[config.mk]
export PLATFORM = asap7
export DESIGN_NAME = pong_vga_renderer_flat
export DESIGN_NICKNAME = d
export VERILOG_FILES = /design/src/rtl/pong_vga_renderer_pkg.sv /design/src/rtl/pong_vga_renderer_if.sv /design/src/rtl/pong_vga_renderer_timing.sv /design/src/rtl/pong_vga_renderer.sv /design/src/flat_wrapper.sv
export SDC_FILE = /design/constraint.sdc
export NUM_CORES = 1
export LEC_CHECK = 0
export BUFFER_PORTS_ARGS = -buffer_cell BUFx2_ASAP7_75t_R
export CAP_MARGIN = 20
export CORE_ASPECT_RATIO = 0.5
export CORE_MARGIN = 2.5
export CORE_UTILIZATION = 51
export CORNER = TC
export CTS_BUF_LIST = BUFx16f_ASAP7_75t_R
export DETAILED_ROUTE_END_ITERATION = 8
export PLACE_DENSITY = 0.81
export SETUP_SLACK_MARGIN = 2.0
export SLEW_MARGIN = 20
export SYNTH_ARGS = -nofsm -noshare
export SYNTH_HDL_FRONTEND = slang
export SYNTH_SLANG_ARGS = --single-unit
[constraint.sdc]
# times in ps, capacitances in fF
create_clock -name clk -period 630 [get_ports clk]
set_input_delay 126 -clock clk [delete_from_list [all_inputs] [get_ports clk]]
set_output_delay 126 -clock clk [all_outputs]
set_load 0.5 [all_outputs]
[src/rtl/pong_vga_renderer_pkg.sv]
// pong_vga_renderer_pkg: VGA timing, sprite geometry, colours and reset snapshot for the pong renderer.
package pong_vga_renderer_pkg;
  localparam int H_ACTIVE = 640;
  localparam int H_FP = 16;
  localparam int H_SYNC = 96;
  localparam int H_BP = 48;
  localparam int V_ACTIVE = 480;
  localparam int V_FP = 10;
  localparam int V_SYNC = 2;
  localparam int V_BP = 33;
  localparam int PADDLE_W = 10;
  localparam int PADDLE_H = 60;
  localparam int BALL_SIZE = 10;
  localparam int PADDLE_X = 8;
  localparam int DIGIT_W = 20;
  localparam int DIGIT_H = 32;
  localparam int DIGIT_Y = 16;
  localparam int SEG_T = 4;
  localparam int RST_BALL_X = 320;
  localparam int RST_BALL_Y = 240;
  localparam int RST_PADDLE_Y = 210;
  localparam logic [5:0] C_BG = 6'b000000;
  localparam logic [5:0] C_WHITE = 6'b111111;
  localparam logic [5:0] C_CYAN = 6'b001111;
  localparam logic [5:0] C_MAGENTA = 6'b110011;
  localparam logic [5:0] C_NET = 6'b010101;

  typedef struct packed {
    logic [9:0] player_y;
    logic [9:0] opponent_y;
    logic [9:0] ball_x;
    logic [9:0] ball_y;
  } snap_t;

  localparam snap_t SNAP_RST = '{
    player_y: 10'(RST_PADDLE_Y),
    opponent_y: 10'(RST_PADDLE_Y),
    ball_x: 10'(RST_BALL_X),
    ball_y: 10'(RST_BALL_Y)
  };

  // 11-bit operands so top+size can never wrap back onto the screen
  function automatic logic in_rect(input logic [10:0] h, v, x, y, w, ht);
    return h >= x && h < x + w && v >= y && v < y + ht;
  endfunction
endpackage

[src/rtl/pong_vga_renderer_if.sv]
// pong_vga_renderer_if: game-state inputs and VGA outputs between pong logic (master) and renderer (slave).
interface pong_vga_renderer_if;
  logic [9:0] player_y;
  logic [9:0] opponent_y;
  logic [9:0] ball_x;
  logic [9:0] ball_y;
  logic [7:0] score;
  logic hsync;
  logic vsync;
  logic [5:0] rgb;
  logic frame_tick;

  modport master (
    output player_y, opponent_y, ball_x, ball_y, score,
    input hsync, vsync, rgb, frame_tick
  );

  modport slave (
    input player_y, opponent_y, ball_x, ball_y, score,
    output hsync, vsync, rgb, frame_tick
  );
endinterface

[src/rtl/pong_vga_renderer_timing.sv]
// pong_vga_renderer_timing: h/v pixel counters, combinational sync decode, active flag and vblank-start strobe.
module pong_vga_renderer_timing
  import pong_vga_renderer_pkg::*;
#(
  parameter int P_H_ACTIVE = H_ACTIVE,
  parameter int P_H_FP = H_FP,
  parameter int P_H_SYNC = H_SYNC,
  parameter int P_H_BP = H_BP,
  parameter int P_V_ACTIVE = V_ACTIVE,
  parameter int P_V_FP = V_FP,
  parameter int P_V_SYNC = V_SYNC,
  parameter int P_V_BP = V_BP
) (
  input  logic       clk,
  input  logic       rst_n,
  output logic [9:0] o_h,
  output logic [9:0] o_v,
  output logic       o_hsync_n,
  output logic       o_vsync_n,
  output logic       o_active,
  output logic       o_vblank_start
);
  localparam logic [9:0] H_LAST = 10'(P_H_ACTIVE + P_H_FP + P_H_SYNC + P_H_BP - 1);
  localparam logic [9:0] V_LAST = 10'(P_V_ACTIVE + P_V_FP + P_V_SYNC + P_V_BP - 1);
  localparam logic [9:0] HS_START = 10'(P_H_ACTIVE + P_H_FP);
  localparam logic [9:0] HS_END = 10'(P_H_ACTIVE + P_H_FP + P_H_SYNC);
  localparam logic [9:0] VS_START = 10'(P_V_ACTIVE + P_V_FP);
  localparam logic [9:0] VS_END = 10'(P_V_ACTIVE + P_V_FP + P_V_SYNC);

  logic [9:0] r_h;
  logic [9:0] r_v;
  logic w_h_last;
  logic w_v_last;

  assign w_h_last = r_h == H_LAST;
  assign w_v_last = r_v == V_LAST;

  always_ff @(posedge clk) begin
    if (!rst_n) begin
      r_h <= '0;
      r_v <= '0;
    end else begin
      r_h <= w_h_last ? '0 : r_h + 10'd1;
      if (w_h_last) r_v <= w_v_last ? '0 : r_v + 10'd1;
    end
  end

  assign o_h = r_h;
  assign o_v = r_v;
  assign o_hsync_n = !(r_h >= HS_START && r_h < HS_END);
  assign o_vsync_n = !(r_v >= VS_START && r_v < VS_END);
  assign o_active = r_h < 10'(P_H_ACTIVE) && r_v < 10'(P_V_ACTIVE);
  assign o_vblank_start = r_h == '0 && r_v == 10'(P_V_ACTIVE);
endmodule

[src/rtl/pong_vga_renderer.sv]
// pong_vga_renderer: per-frame game-state snapshot, sprite compare, priority mux and registered VGA outputs.
// Optional score digits are built only when PONG_SCORE_DIGITS_EN is defined.
module pong_vga_renderer
  import pong_vga_renderer_pkg::*;
#(
  parameter int P_H_ACTIVE = H_ACTIVE,
  parameter int P_H_FP = H_FP,
  parameter int P_H_SYNC = H_SYNC,
  parameter int P_H_BP = H_BP,
  parameter int P_V_ACTIVE = V_ACTIVE,
  parameter int P_V_FP = V_FP,
  parameter int P_V_SYNC = V_SYNC,
  parameter int P_V_BP = V_BP
) (
  input  logic clk,
  input  logic rst_n,
  pong_vga_renderer_if.slave io_pong
);
  localparam logic [10:0] OPP_X = 11'(P_H_ACTIVE - PADDLE_X - PADDLE_W);
  localparam logic [9:0] NET_L = 10'(P_H_ACTIVE / 2 - 2);
  localparam logic [9:0] NET_R = 10'(P_H_ACTIVE / 2 + 1);

  logic [9:0] w_h;
  logic [9:0] w_v;
  logic w_hsync_n;
  logic w_vsync_n;
  logic w_active;
  logic w_vblank_start;
  logic [10:0] w_h11;
  logic [10:0] w_v11;
  logic w_ball;
  logic w_player;
  logic w_opp;
  logic w_score;
  logic w_net;
  logic [5:0] w_pix;

  snap_t r_snap;
  logic r_hsync;
  logic r_vsync;
  logic [5:0] r_rgb;
  logic r_tick;

  pong_vga_renderer_timing #(
    .P_H_ACTIVE(P_H_ACTIVE), .P_H_FP(P_H_FP), .P_H_SYNC(P_H_SYNC), .P_H_BP(P_H_BP),
    .P_V_ACTIVE(P_V_ACTIVE), .P_V_FP(P_V_FP), .P_V_SYNC(P_V_SYNC), .P_V_BP(P_V_BP)
  ) u_timing (
    .clk(clk),
    .rst_n(rst_n),
    .o_h(w_h),
    .o_v(w_v),
    .o_hsync_n(w_hsync_n),
    .o_vsync_n(w_vsync_n),
    .o_active(w_active),
    .o_vblank_start(w_vblank_start)
  );

  assign w_h11 = {1'b0, w_h};
  assign w_v11 = {1'b0, w_v};

`ifdef PONG_SCORE_DIGITS_EN
  localparam logic [10:0] DP_X = 11'(P_H_ACTIVE / 2 - 40);
  localparam logic [10:0] DO_X = 11'(P_H_ACTIVE / 2 + 20);
  localparam logic [10:0] DY = 11'(DIGIT_Y);
  localparam logic [10:0] DW = 11'(DIGIT_W);
  localparam logic [10:0] DH = 11'(DIGIT_H);
  localparam logic [10:0] ST = 11'(SEG_T);
  // segment order {a,b,c,d,e,f,g}
  localparam logic [6:0] SEG_LUT [16] = '{
    7'h7E, 7'h30, 7'h6D, 7'h79, 7'h33, 7'h5B, 7'h5F, 7'h70,
    7'h7F, 7'h7B, 7'h77, 7'h1F, 7'h4E, 7'h3D, 7'h4F, 7'h47
  };

  logic [7:0] r_score;

  function automatic logic [6:0] seven_seg(input logic [3:0] n);
    return SEG_LUT[n];
  endfunction

  function automatic logic digit_hit(input logic [3:0] n, input logic [10:0] h, v, x);
    logic [6:0] s;
    logic [10:0] lx;
    logic [10:0] ly;
    s = seven_seg(n);
    lx = h - x;
    ly = v - DY;
    return in_rect(h, v, x, DY, DW, DH) && (
      (s[6] && ly < ST) ||
      (s[5] && lx >= DW - ST && ly < DH / 2) ||
      (s[4] && lx >= DW - ST && ly >= DH / 2) ||
      (s[3] && ly >= DH - ST) ||
      (s[2] && lx < ST && ly >= DH / 2) ||
      (s[1] && lx < ST && ly < DH / 2) ||
      (s[0] && ly >= DH / 2 - ST / 2 && ly < DH / 2 + ST / 2));
  endfunction

  always_ff @(posedge clk) begin
    if (!rst_n) r_score <= '0;
    else if (w_vblank_start) r_score <= io_pong.score;
  end

  assign w_score = digit_hit(r_score[3:0], w_h11, w_v11, DP_X) ||
                   digit_hit(r_score[7:4], w_h11, w_v11, DO_X);
`else
  logic w_unused;

  assign w_unused = ^io_pong.score;
  assign w_score = 1'b0;
`endif

  assign w_ball = in_rect(w_h11, w_v11, {1'b0, r_snap.ball_x}, {1'b0, r_snap.ball_y},
                          11'(BALL_SIZE), 11'(BALL_SIZE));
  assign w_player = in_rect(w_h11, w_v11, 11'(PADDLE_X), {1'b0, r_snap.player_y},
                            11'(PADDLE_W), 11'(PADDLE_H));
  assign w_opp = in_rect(w_h11, w_v11, OPP_X, {1'b0, r_snap.opponent_y},
                         11'(PADDLE_W), 11'(PADDLE_H));
  assign w_net = w_h >= NET_L && w_h <= NET_R && !w_v[4];

  always_comb begin
    w_pix = !w_active ? C_BG :
            w_ball    ? C_WHITE :
            w_player  ? C_CYAN :
            w_opp     ? C_MAGENTA :
            w_score   ? C_WHITE :
            w_net     ? C_NET : C_BG;
  end

  always_ff @(posedge clk) begin
    if (!rst_n) begin
      r_snap <= SNAP_RST;
      r_hsync <= 1'b1;
      r_vsync <= 1'b1;
      r_rgb <= C_BG;
      r_tick <= 1'b0;
    end else begin
      if (w_vblank_start)
        r_snap <= {io_pong.player_y, io_pong.opponent_y, io_pong.ball_x, io_pong.ball_y};
      r_hsync <= w_hsync_n;
      r_vsync <= w_vsync_n;
      r_rgb <= w_pix;
      r_tick <= w_vblank_start;
    end
  end

  assign io_pong.hsync = r_hsync;
  assign io_pong.vsync = r_vsync;
  assign io_pong.rgb = r_rgb;
  assign io_pong.frame_tick = r_tick;
endmodule

[src/flat_wrapper.sv]
// flat-port wrapper written by rule: the top's interface ports become plain ports
module pong_vga_renderer_flat import pong_vga_renderer_pkg::*;
#(
  parameter int P_H_ACTIVE = H_ACTIVE,
  parameter int P_H_FP = H_FP,
  parameter int P_H_SYNC = H_SYNC,
  parameter int P_H_BP = H_BP,
  parameter int P_V_ACTIVE = V_ACTIVE,
  parameter int P_V_FP = V_FP,
  parameter int P_V_SYNC = V_SYNC,
  parameter int P_V_BP = V_BP
)
  (clk, rst_n, io_pong_player_y, io_pong_opponent_y, io_pong_ball_x, io_pong_ball_y, io_pong_score, io_pong_hsync, io_pong_vsync, io_pong_rgb, io_pong_frame_tick);
  pong_vga_renderer_if io_pong_i ();
  input  logic clk;
  input  logic rst_n;
  input wire logic [$bits(io_pong_i.player_y)-1:0] io_pong_player_y;
  input wire logic [$bits(io_pong_i.opponent_y)-1:0] io_pong_opponent_y;
  input wire logic [$bits(io_pong_i.ball_x)-1:0] io_pong_ball_x;
  input wire logic [$bits(io_pong_i.ball_y)-1:0] io_pong_ball_y;
  input wire logic [$bits(io_pong_i.score)-1:0] io_pong_score;
  output wire logic [$bits(io_pong_i.hsync)-1:0] io_pong_hsync;
  output wire logic [$bits(io_pong_i.vsync)-1:0] io_pong_vsync;
  output wire logic [$bits(io_pong_i.rgb)-1:0] io_pong_rgb;
  output wire logic [$bits(io_pong_i.frame_tick)-1:0] io_pong_frame_tick;
  assign io_pong_i.player_y = io_pong_player_y;
  assign io_pong_i.opponent_y = io_pong_opponent_y;
  assign io_pong_i.ball_x = io_pong_ball_x;
  assign io_pong_i.ball_y = io_pong_ball_y;
  assign io_pong_i.score = io_pong_score;
  assign io_pong_hsync = io_pong_i.hsync;
  assign io_pong_vsync = io_pong_i.vsync;
  assign io_pong_rgb = io_pong_i.rgb;
  assign io_pong_frame_tick = io_pong_i.frame_tick;
  pong_vga_renderer #(.P_H_ACTIVE(P_H_ACTIVE), .P_H_FP(P_H_FP), .P_H_SYNC(P_H_SYNC), .P_H_BP(P_H_BP), .P_V_ACTIVE(P_V_ACTIVE), .P_V_FP(P_V_FP), .P_V_SYNC(P_V_SYNC), .P_V_BP(P_V_BP)) u_core (.clk(clk), .rst_n(rst_n), .io_pong(io_pong_i));
endmodule
==> results of run 1 <==
==> flip-flops by register name (all words and copies together) (netlist names) <==
name and count:
u_core.io_pong.rgb 6, u_core.io_pong.frame_tick 1, u_core.io_pong.vsync 1, u_core.io_pong.hsync 1, u_core.r_snap 40, u_core.u_timing.o_v 10
u_core.u_timing.o_h 10
==> power breakdown <==
group | switching, mW | internal (mW) | leakage (nW)
Sequential | 0.00149 | 0.132 | 15.0
Clock | 0.0582 | 0.100 | 4.99
Combinational | 0.00521 | 0.00594 | 60.2
Total | 0.0649 | 0.238 | 80.1
==> per-layer routing <==
metal / GRT usage (%) / wire, um / vias to the layer above / part of all wire [%]
M4: 2.39 / 163 / 72 / 11
M6: 0 / 0 / 0 / 0
M7: 0 / 0 / - / 0
M5: 2.19 / 64 / 2 / 4.4
M2: 13.1 / 521 / 2783 / 36
M3: 12.0 / 692 / 334 / 48
M1: - / - / 2067 / -
==> cells in the final DEF (no fill, tap or decap), types with 2 or more instances in the layout <==
| cell type | netlist | routed |
|---|---|---|
| AO21x1 | 70 | 70 |
| OA21x2 | 19 | 19 |
| OR5x1 | 2 | 2 |
| AND5x1 | 4 | 4 |
| AO221x1 | 8 | 8 |
| BUFx16f | 0 | 9 |
| OR4x1 | 7 | 7 |
| BUFx3 | 0 | 4 |
| INVx1 | 65 | 65 |
| MAJx2 | 12 | 12 |
| AO32x1 | 5 | 5 |
| AO31x2 | 2 | 2 |
| AO22x1 | 13 | 13 |
| AND3x1 | 24 | 24 |
| AND4x1 | 9 | 9 |
| AND2x2 | 16 | 16 |
| XOR2x2 | 7 | 7 |
| NAND2x1 | 41 | 41 |
| OAI21x1 | 7 | 7 |
| AOI22x1 | 2 | 2 |
| AOI21x1 | 3 | 3 |
| XNOR2x2 | 13 | 13 |
| OAI22x1 | 4 | 4 |
| OR2x2 | 30 | 30 |
| OR3x1 | 22 | 22 |
| OA22x2 | 5 | 5 |
| BUFx2 | 38 | 50 |
| OA211x2 | 42 | 42 |
| DFFHQNx1 | 69 | 69 |
| INVx2 | 0 | 6 |
| NOR2x1 | 12 | 12 |
| AO33x2 | 2 | 2 |
| OA222x2 | 5 | 5 |
==> final cells by class <==
class / count / area, um^2 / share of cell area [%]
Tap cell: 58 / 1.69 / 2.29
Clock inverter: 7 / 0.423 / 0.573
Sequential cell: 69 / 20.1 / 27.3
Inverter: 65 / 2.84 / 3.86
Clock buffer: 9 / 2.89 / 3.91
Timing Repair Buffer: 54 / 3.99 / 5.42
Multi-Input combinational cell: 392 / 41.8 / 56.7
==> cells by family (layout without fill, tap and decap cells) <==
| family | count (synthesis) | in the layout | share of synthesized area, % |
|---|---|---|---|
| simple gates | 168 | 168 | 22.4 |
| fa+ha+maj | 12 | 12 | 2.33 |
| buf+inv | 104 | 135 | 8.51 |
| flops | 69 | 69 | 29.7 |
| compound gates | 191 | 191 | 32.0 |
| xor+xnor | 21 | 21 | 5.00 |
==> path summary, 6_finish.rpt <==
kind / from / to / cells after the start
worst min register to register: u_core.r_snap[21] / u_core.r_snap[21] / 2
worst min-delay path: u_core.r_snap[21] / u_core.r_snap[21] / 2
worst max register to register: u_core.u_timing.o_h[4] / u_core.u_timing.o_v[9] / 9
worst max-delay path: u_core.u_timing.o_h[4] / u_core.u_timing.o_v[9] / 9
==> metrics by stage <==
stage | power [mW] | util (%)
2_1_floorplan | 0.143 | -
3_5_place_dp | 0.147 | 55.5
3_3_place_gp | 0.147 | 55.5
5_1_grt | 0.309 | 58.1
6_report | 0.303 | 58.1
4_1_cts | 0.304 | 58.1
==> worst max-delay path: cells and delay by family (launching register included) <==
family,cells,cell delay [ps]
simple gates,8,351
flops,1,87
xor+xnor,1,28
==> results.ini, run 1 <==
[placement]
pre_cts_slack_ps = 146
postPlaceCellArea_um2 = 70.4
dp_cells = 638
place_hpwl_mm = 1.05
portBuffers = 50
globalplace.congestion = 0.560

[die]
die_y_um = 13.1
io_pins = 59
core_um2 = 127
die-area_um2 = 280
rows = 29
die_w_um = 21.3
initial_utilization_pct = 53.3

[yosys]
synth_top_area_cell = DFFHQNx1
syn_area_um2 = 67.7
syn_area_per_cell_um2 = 0.120
synth_cell_types = 37
syn_nets = 615
synthArstFlopShare_pct = 0
synth_top_area_share_pct = 29.7
ys.warnings.count = 1
synth_seq_cells = 69
yosysMostFrequentCell = AO21x1
synth_cells = 565
synth_seq_area_share_pct = 29.7
yosys-top-cells-area = DFFHQNx1, AO21x1, OA211x2
synth_ff_type = DFFHQNx1
synth_common_cells = AO21x1, DFFHQNx1, INVx1

[sta]
rsz0062_at_grt = false
tightest_slew_ps = 211
slew_violations = 0
hold_violations = 0
period_needed_ps = 484
setup_tns_ps = 0
max_freq_mhz = 2070
finalSetupViolations = 0
slew_headroom_pct = 33.9
finalWorstSetupSlack_ps = 146
whs_ps = 76.4
skew_ps = 6.24
finalCritPeriodShare_pct = 76.8

[worst_setup_path]
slowest_delay_ps = 87
start_kind = register
crit_path_top_delay_cell = DFFHQNx1
crit_chain = OR5x1, OR5x1, OR3x1, OR3x1, OR2x2, OR3x1, OR3x1, XNOR2x1, NOR2x2
critPathCaptureType = register
worstPathArrival_ps = 519
critPathMostFrequentCell = OR3x1
critPathKind = reg2reg
reg2reg_slack_ps = 146
path_max_fanout = 13
crit_required_ps = 665

[routing]
drc = 0
drt-total-wl_mm = 1.44
vias = 5258
post_drt_wl_per_cell_um = 2.20
antenna_left = 0
viasPerCell = 8.04
first_pass_iters = 4
dr.first_iter.drc_count = 161

[clock_network]
clkSinkCount = 69
clk_latency_ps = 51
cts-buffers-inserted = 9
cts.clk_slew.worst_paths_ps = 11
cts_max_path_buffers = 2
cts_tree = done
cts_resized = 0
ctsHoldBuffers = 0
postCtsSetupBuffers = 0
h-tree-depth = 3
root_buffer = BUFx16f

[finish]
fillers = 659
drive_gt1_share_pct = 38.1
layout.nets = 641
antenna_cells = 0
area_growth_pct = 8.98
final_area_um2 = 73.7
stdcell_count = 654

[pwr]
leakage_nw = 80.1
ir_worst_vdd_uv = 2340
pwr_density_cell_mw_per_mm2 = 4110

[global_routing]
grt_util_all_layers_pct = 6.12
grt_pass1_vias = 4711
grt_max_degree = 42
grt_pass1_wl_mm = 2.29
overflow = 0

[hold_path]
worst_hold_path_type = reg2reg

[status]
status = complete, no violations

[job]
drv_cap = 0

Power figures use the tool's default switching activity.
==> run 2, diff against run 1 <==
- ABC_AREA: unset -> 1
- PLACE_DENSITY: 0.81 -> 0.8
- clock period: 630 -> 480 ps (I/O delays scaled with it)
==> run 2 against run 1 <==
Compared with the run above:
- setup slack worse by 46 ps
- total power grew 37%
- non-clock buffer count rose by 3
- critical path depth fell by 1
- utilization is 0.96 points lower
- sequential cell count did not move
- sequential share of layout area down 2.8 points
- final area up 11%
- register-to-register slack worse by 46 ps
- cell count rose by 13%
- largest cell class unchanged
==> results.ini, run 2 <==
[yosys]
yosysMostFrequentCell = NAND2x1
synth_seq_cells = 69
yosys.area_share.simple_pct = 28.3
ys.warnings.count = 1
synth_cell_types = 41
synth_ff_type = DFFHQNx1
synthAdderAreaFrac_pct = 1.93
yosys-top-cells-area = DFFHQNx1, NAND2x1, NOR2x1
synth_compound_area_share_pct = 26.3
synth_common_cells = NAND2x1, INVx1, DFFHQNx1
synth_comb_area_leader = simple AND/OR/NAND/NOR gates
synth_top_area_cell = DFFHQNx1
synth_seq_area_share_pct = 26.6
synth_cells = 643
syn_area_per_cell_um2 = 0.118
synth_top_area_share_pct = 26.6
synthArstFlopShare_pct = 0
syn_nets = 693
syn_area_um2 = 75.6
synth_xor_area_share_pct = 7.67

[clock_network]
cts.clk_slew.worst_paths_ps = 11
postCtsSetupBuffers = 0
cts-buffers-inserted = 9
clkSinkCount = 69
h-tree-depth = 3
cts_max_path_buffers = 2
cts_resized = 0
clk_latency_ps = 50
ctsHoldBuffers = 0
root_buffer = BUFx16f
cts_tree = done

[pwr]
finalPower_mw = 0.415
power.internal_mw = 0.329
leakage_nw = 86.8
ir_worst_vdd_uv = 2530
p_sw_share_pct = 20.8
pwr_density_cell_mw_per_mm2 = 5050
pwr-share-clk_pct = 53.4
combPwrFrac_pct = 4.7
p_switching_mw = 0.0861
seqPwrFrac_pct = 41.9

[sta]
tightest_slew_ps = 128
max_freq_mhz = 2630
finalCritPeriodShare_pct = 79.3
slew_violations = 0
period_needed_ps = 380
setup_tns_ps = 0
rsz0062_at_grt = false
hold_violations = 0
slew_headroom_pct = 60.1
skew_ps = 5.71
finalSetupViolations = 0
finalWorstSetupSlack_ps = 99.5

[placement]
postPlaceCellArea_um2 = 78.6
globalplace.congestion = 0.559
pre_cts_slack_ps = 107
portBuffers = 50
place_hpwl_mm = 1.20

[worst_setup_path]
critPathCaptureType = register
start_kind = register
path_max_fanout = 29
worstPathArrival_ps = 414
r2r_cells = 8
reg2reg_slack_ps = 100
crit_required_ps = 513
critPathKind = reg2reg
rr_endpoint = u_core.r_snap[23]
r2r_start = u_core.u_timing.o_v[4]

[routing]
drt-total-wl_mm = 1.50
dr.first_iter.drc_count = 89
antenna_left = 0
first_pass_iters = 4
viasPerCell = 7.26
post_drt_wl_per_cell_um = 2.02
vias = 5384
drc = 0

[finish]
layout.nets = 725
final_area_um2 = 82.2
area_growth_pct = 8.70
regMostFlops = u_core.r_snap
drive_gt1_share_pct = 31.5
largest_reg_flops = 40
antenna_cells = 0
final_cell_mix = INVx1, NAND2x1, DFFHQNx1, NOR2x1, BUFx2

[global_routing]
overflow = 0
grt_pass1_vias = 5082
grt_pass1_wl_mm = 2.40
grt_max_degree = 37
grt_util_all_layers_pct = 6.15

[die]
initial_utilization_pct = 52.6
core_um2 = 144
io_pins = 59
die_w_um = 22.2
die_y_um = 13.6
rows = 31
die-area_um2 = 302

[hold_path]
min_from = u_core.r_snap[31]
holdPathStages = 2
hold_end = u_core.r_snap[31]
worst_hold_path_type = reg2reg

[job]
drv_cap = 0

[status]
status = complete, no violations

run 2: cell count changes in the layout (fill, tap and decap cells not counted), sizes merged, moves of 7 or more:
cell and change:
NAND2 +38, AO21 -23, OR3 -16, AOI21 +24
AO22 -11, OA21 +23, NOR2 +56, OR2 -29
XOR2 +21, OA211 -29, INV +17, NAND3 +7
OAI21 +31
run 2: critical path: stages (launching register included):
cell and delay, ps:
DFFHQNx1 92, INVx2 45, NOR2x1 29, AND4x1 37
NAND2x1 11, OR3x1 52, BUFx6f 40, NAND2x1 17
OA211x2 29
run 2: final cells by class:
cell class	count	area, um^2
Timing Repair Buffer	57	4.37
Inverter	83	3.81
Clock buffer	10	3.21
Multi-Input combinational cell	455	48.5
Tap cell	62	1.81
Clock inverter	6	0.335
Sequential cell	69	20.1
Fill cell	731	61.5
run 2: kinds of logic after synthesis:
| kind of cell | after synthesis |
|---|---|
| compound gates | 183 |
| xor+xnor | 36 |
| fa+ha+maj | 11 |
| buf+inv | 119 |
| flops | 69 |
| simple gates | 225 |
run 2: routing by layer:
metal | track usage, % | vias to the layer above | wire length (um)
M6 | 0 | 2 | 0
M4 | 1.52 | 62 | 122
M1 | - | 2174 | -
M2 | 13.2 | 2883 | 550
M5 | 2.28 | 6 | 84
M3 | 12.8 | 257 | 739
M7 | 0 | - | 0
run 2: per-stage QoR:
| stage | hold WS (ps) | instances | util [%] |
|---|---|---|---|
| 3_3_place_gp | 67.6 | 726 | 54.7 |
| 2_1_floorplan | 66.0 | 643 | - |
| 4_1_cts | 71.9 | 742 | 57.2 |
| 3_5_place_dp | 68.1 | 726 | 54.7 |
| 6_report | 72.8 | 742 | 57.2 |
| 5_1_grt | 77.0 | 742 | 57.2 |
run 2: power groups by stage:
| stage | clock network [mW] | registers, mW | logic [mW] |
|---|---|---|---|
| after detailed placement | 0 | 0.178 | 0.0195 |
| final | 0.222 | 0.174 | 0.0194 |
| after floorplan | 0 | 0.178 | 0.0126 |
| after global routing | 0.231 | 0.174 | 0.0205 |
| after global placement | 0 | 0.178 | 0.0192 |
| after CTS | 0.223 | 0.174 | 0.0195 |
run 2: worst max-delay path by stage:
stage	startpoint	end	slack, ps	depth (start not counted)
after floorplan	u_core.u_timing.o_v[6]	u_core.r_snap[33]	173	11
after global placement	u_core.u_timing.o_v[6]	u_core.r_snap[22]	111	9
after detailed placement	u_core.u_timing.o_v[4]	u_core.r_snap[12]	107	8
after CTS	u_core.u_timing.o_v[4]	u_core.r_snap[23]	108	8
after global routing	u_core.u_timing.o_v[4]	u_core.r_snap[33]	87	8
final	u_core.u_timing.o_v[4]	u_core.r_snap[23]	100	8
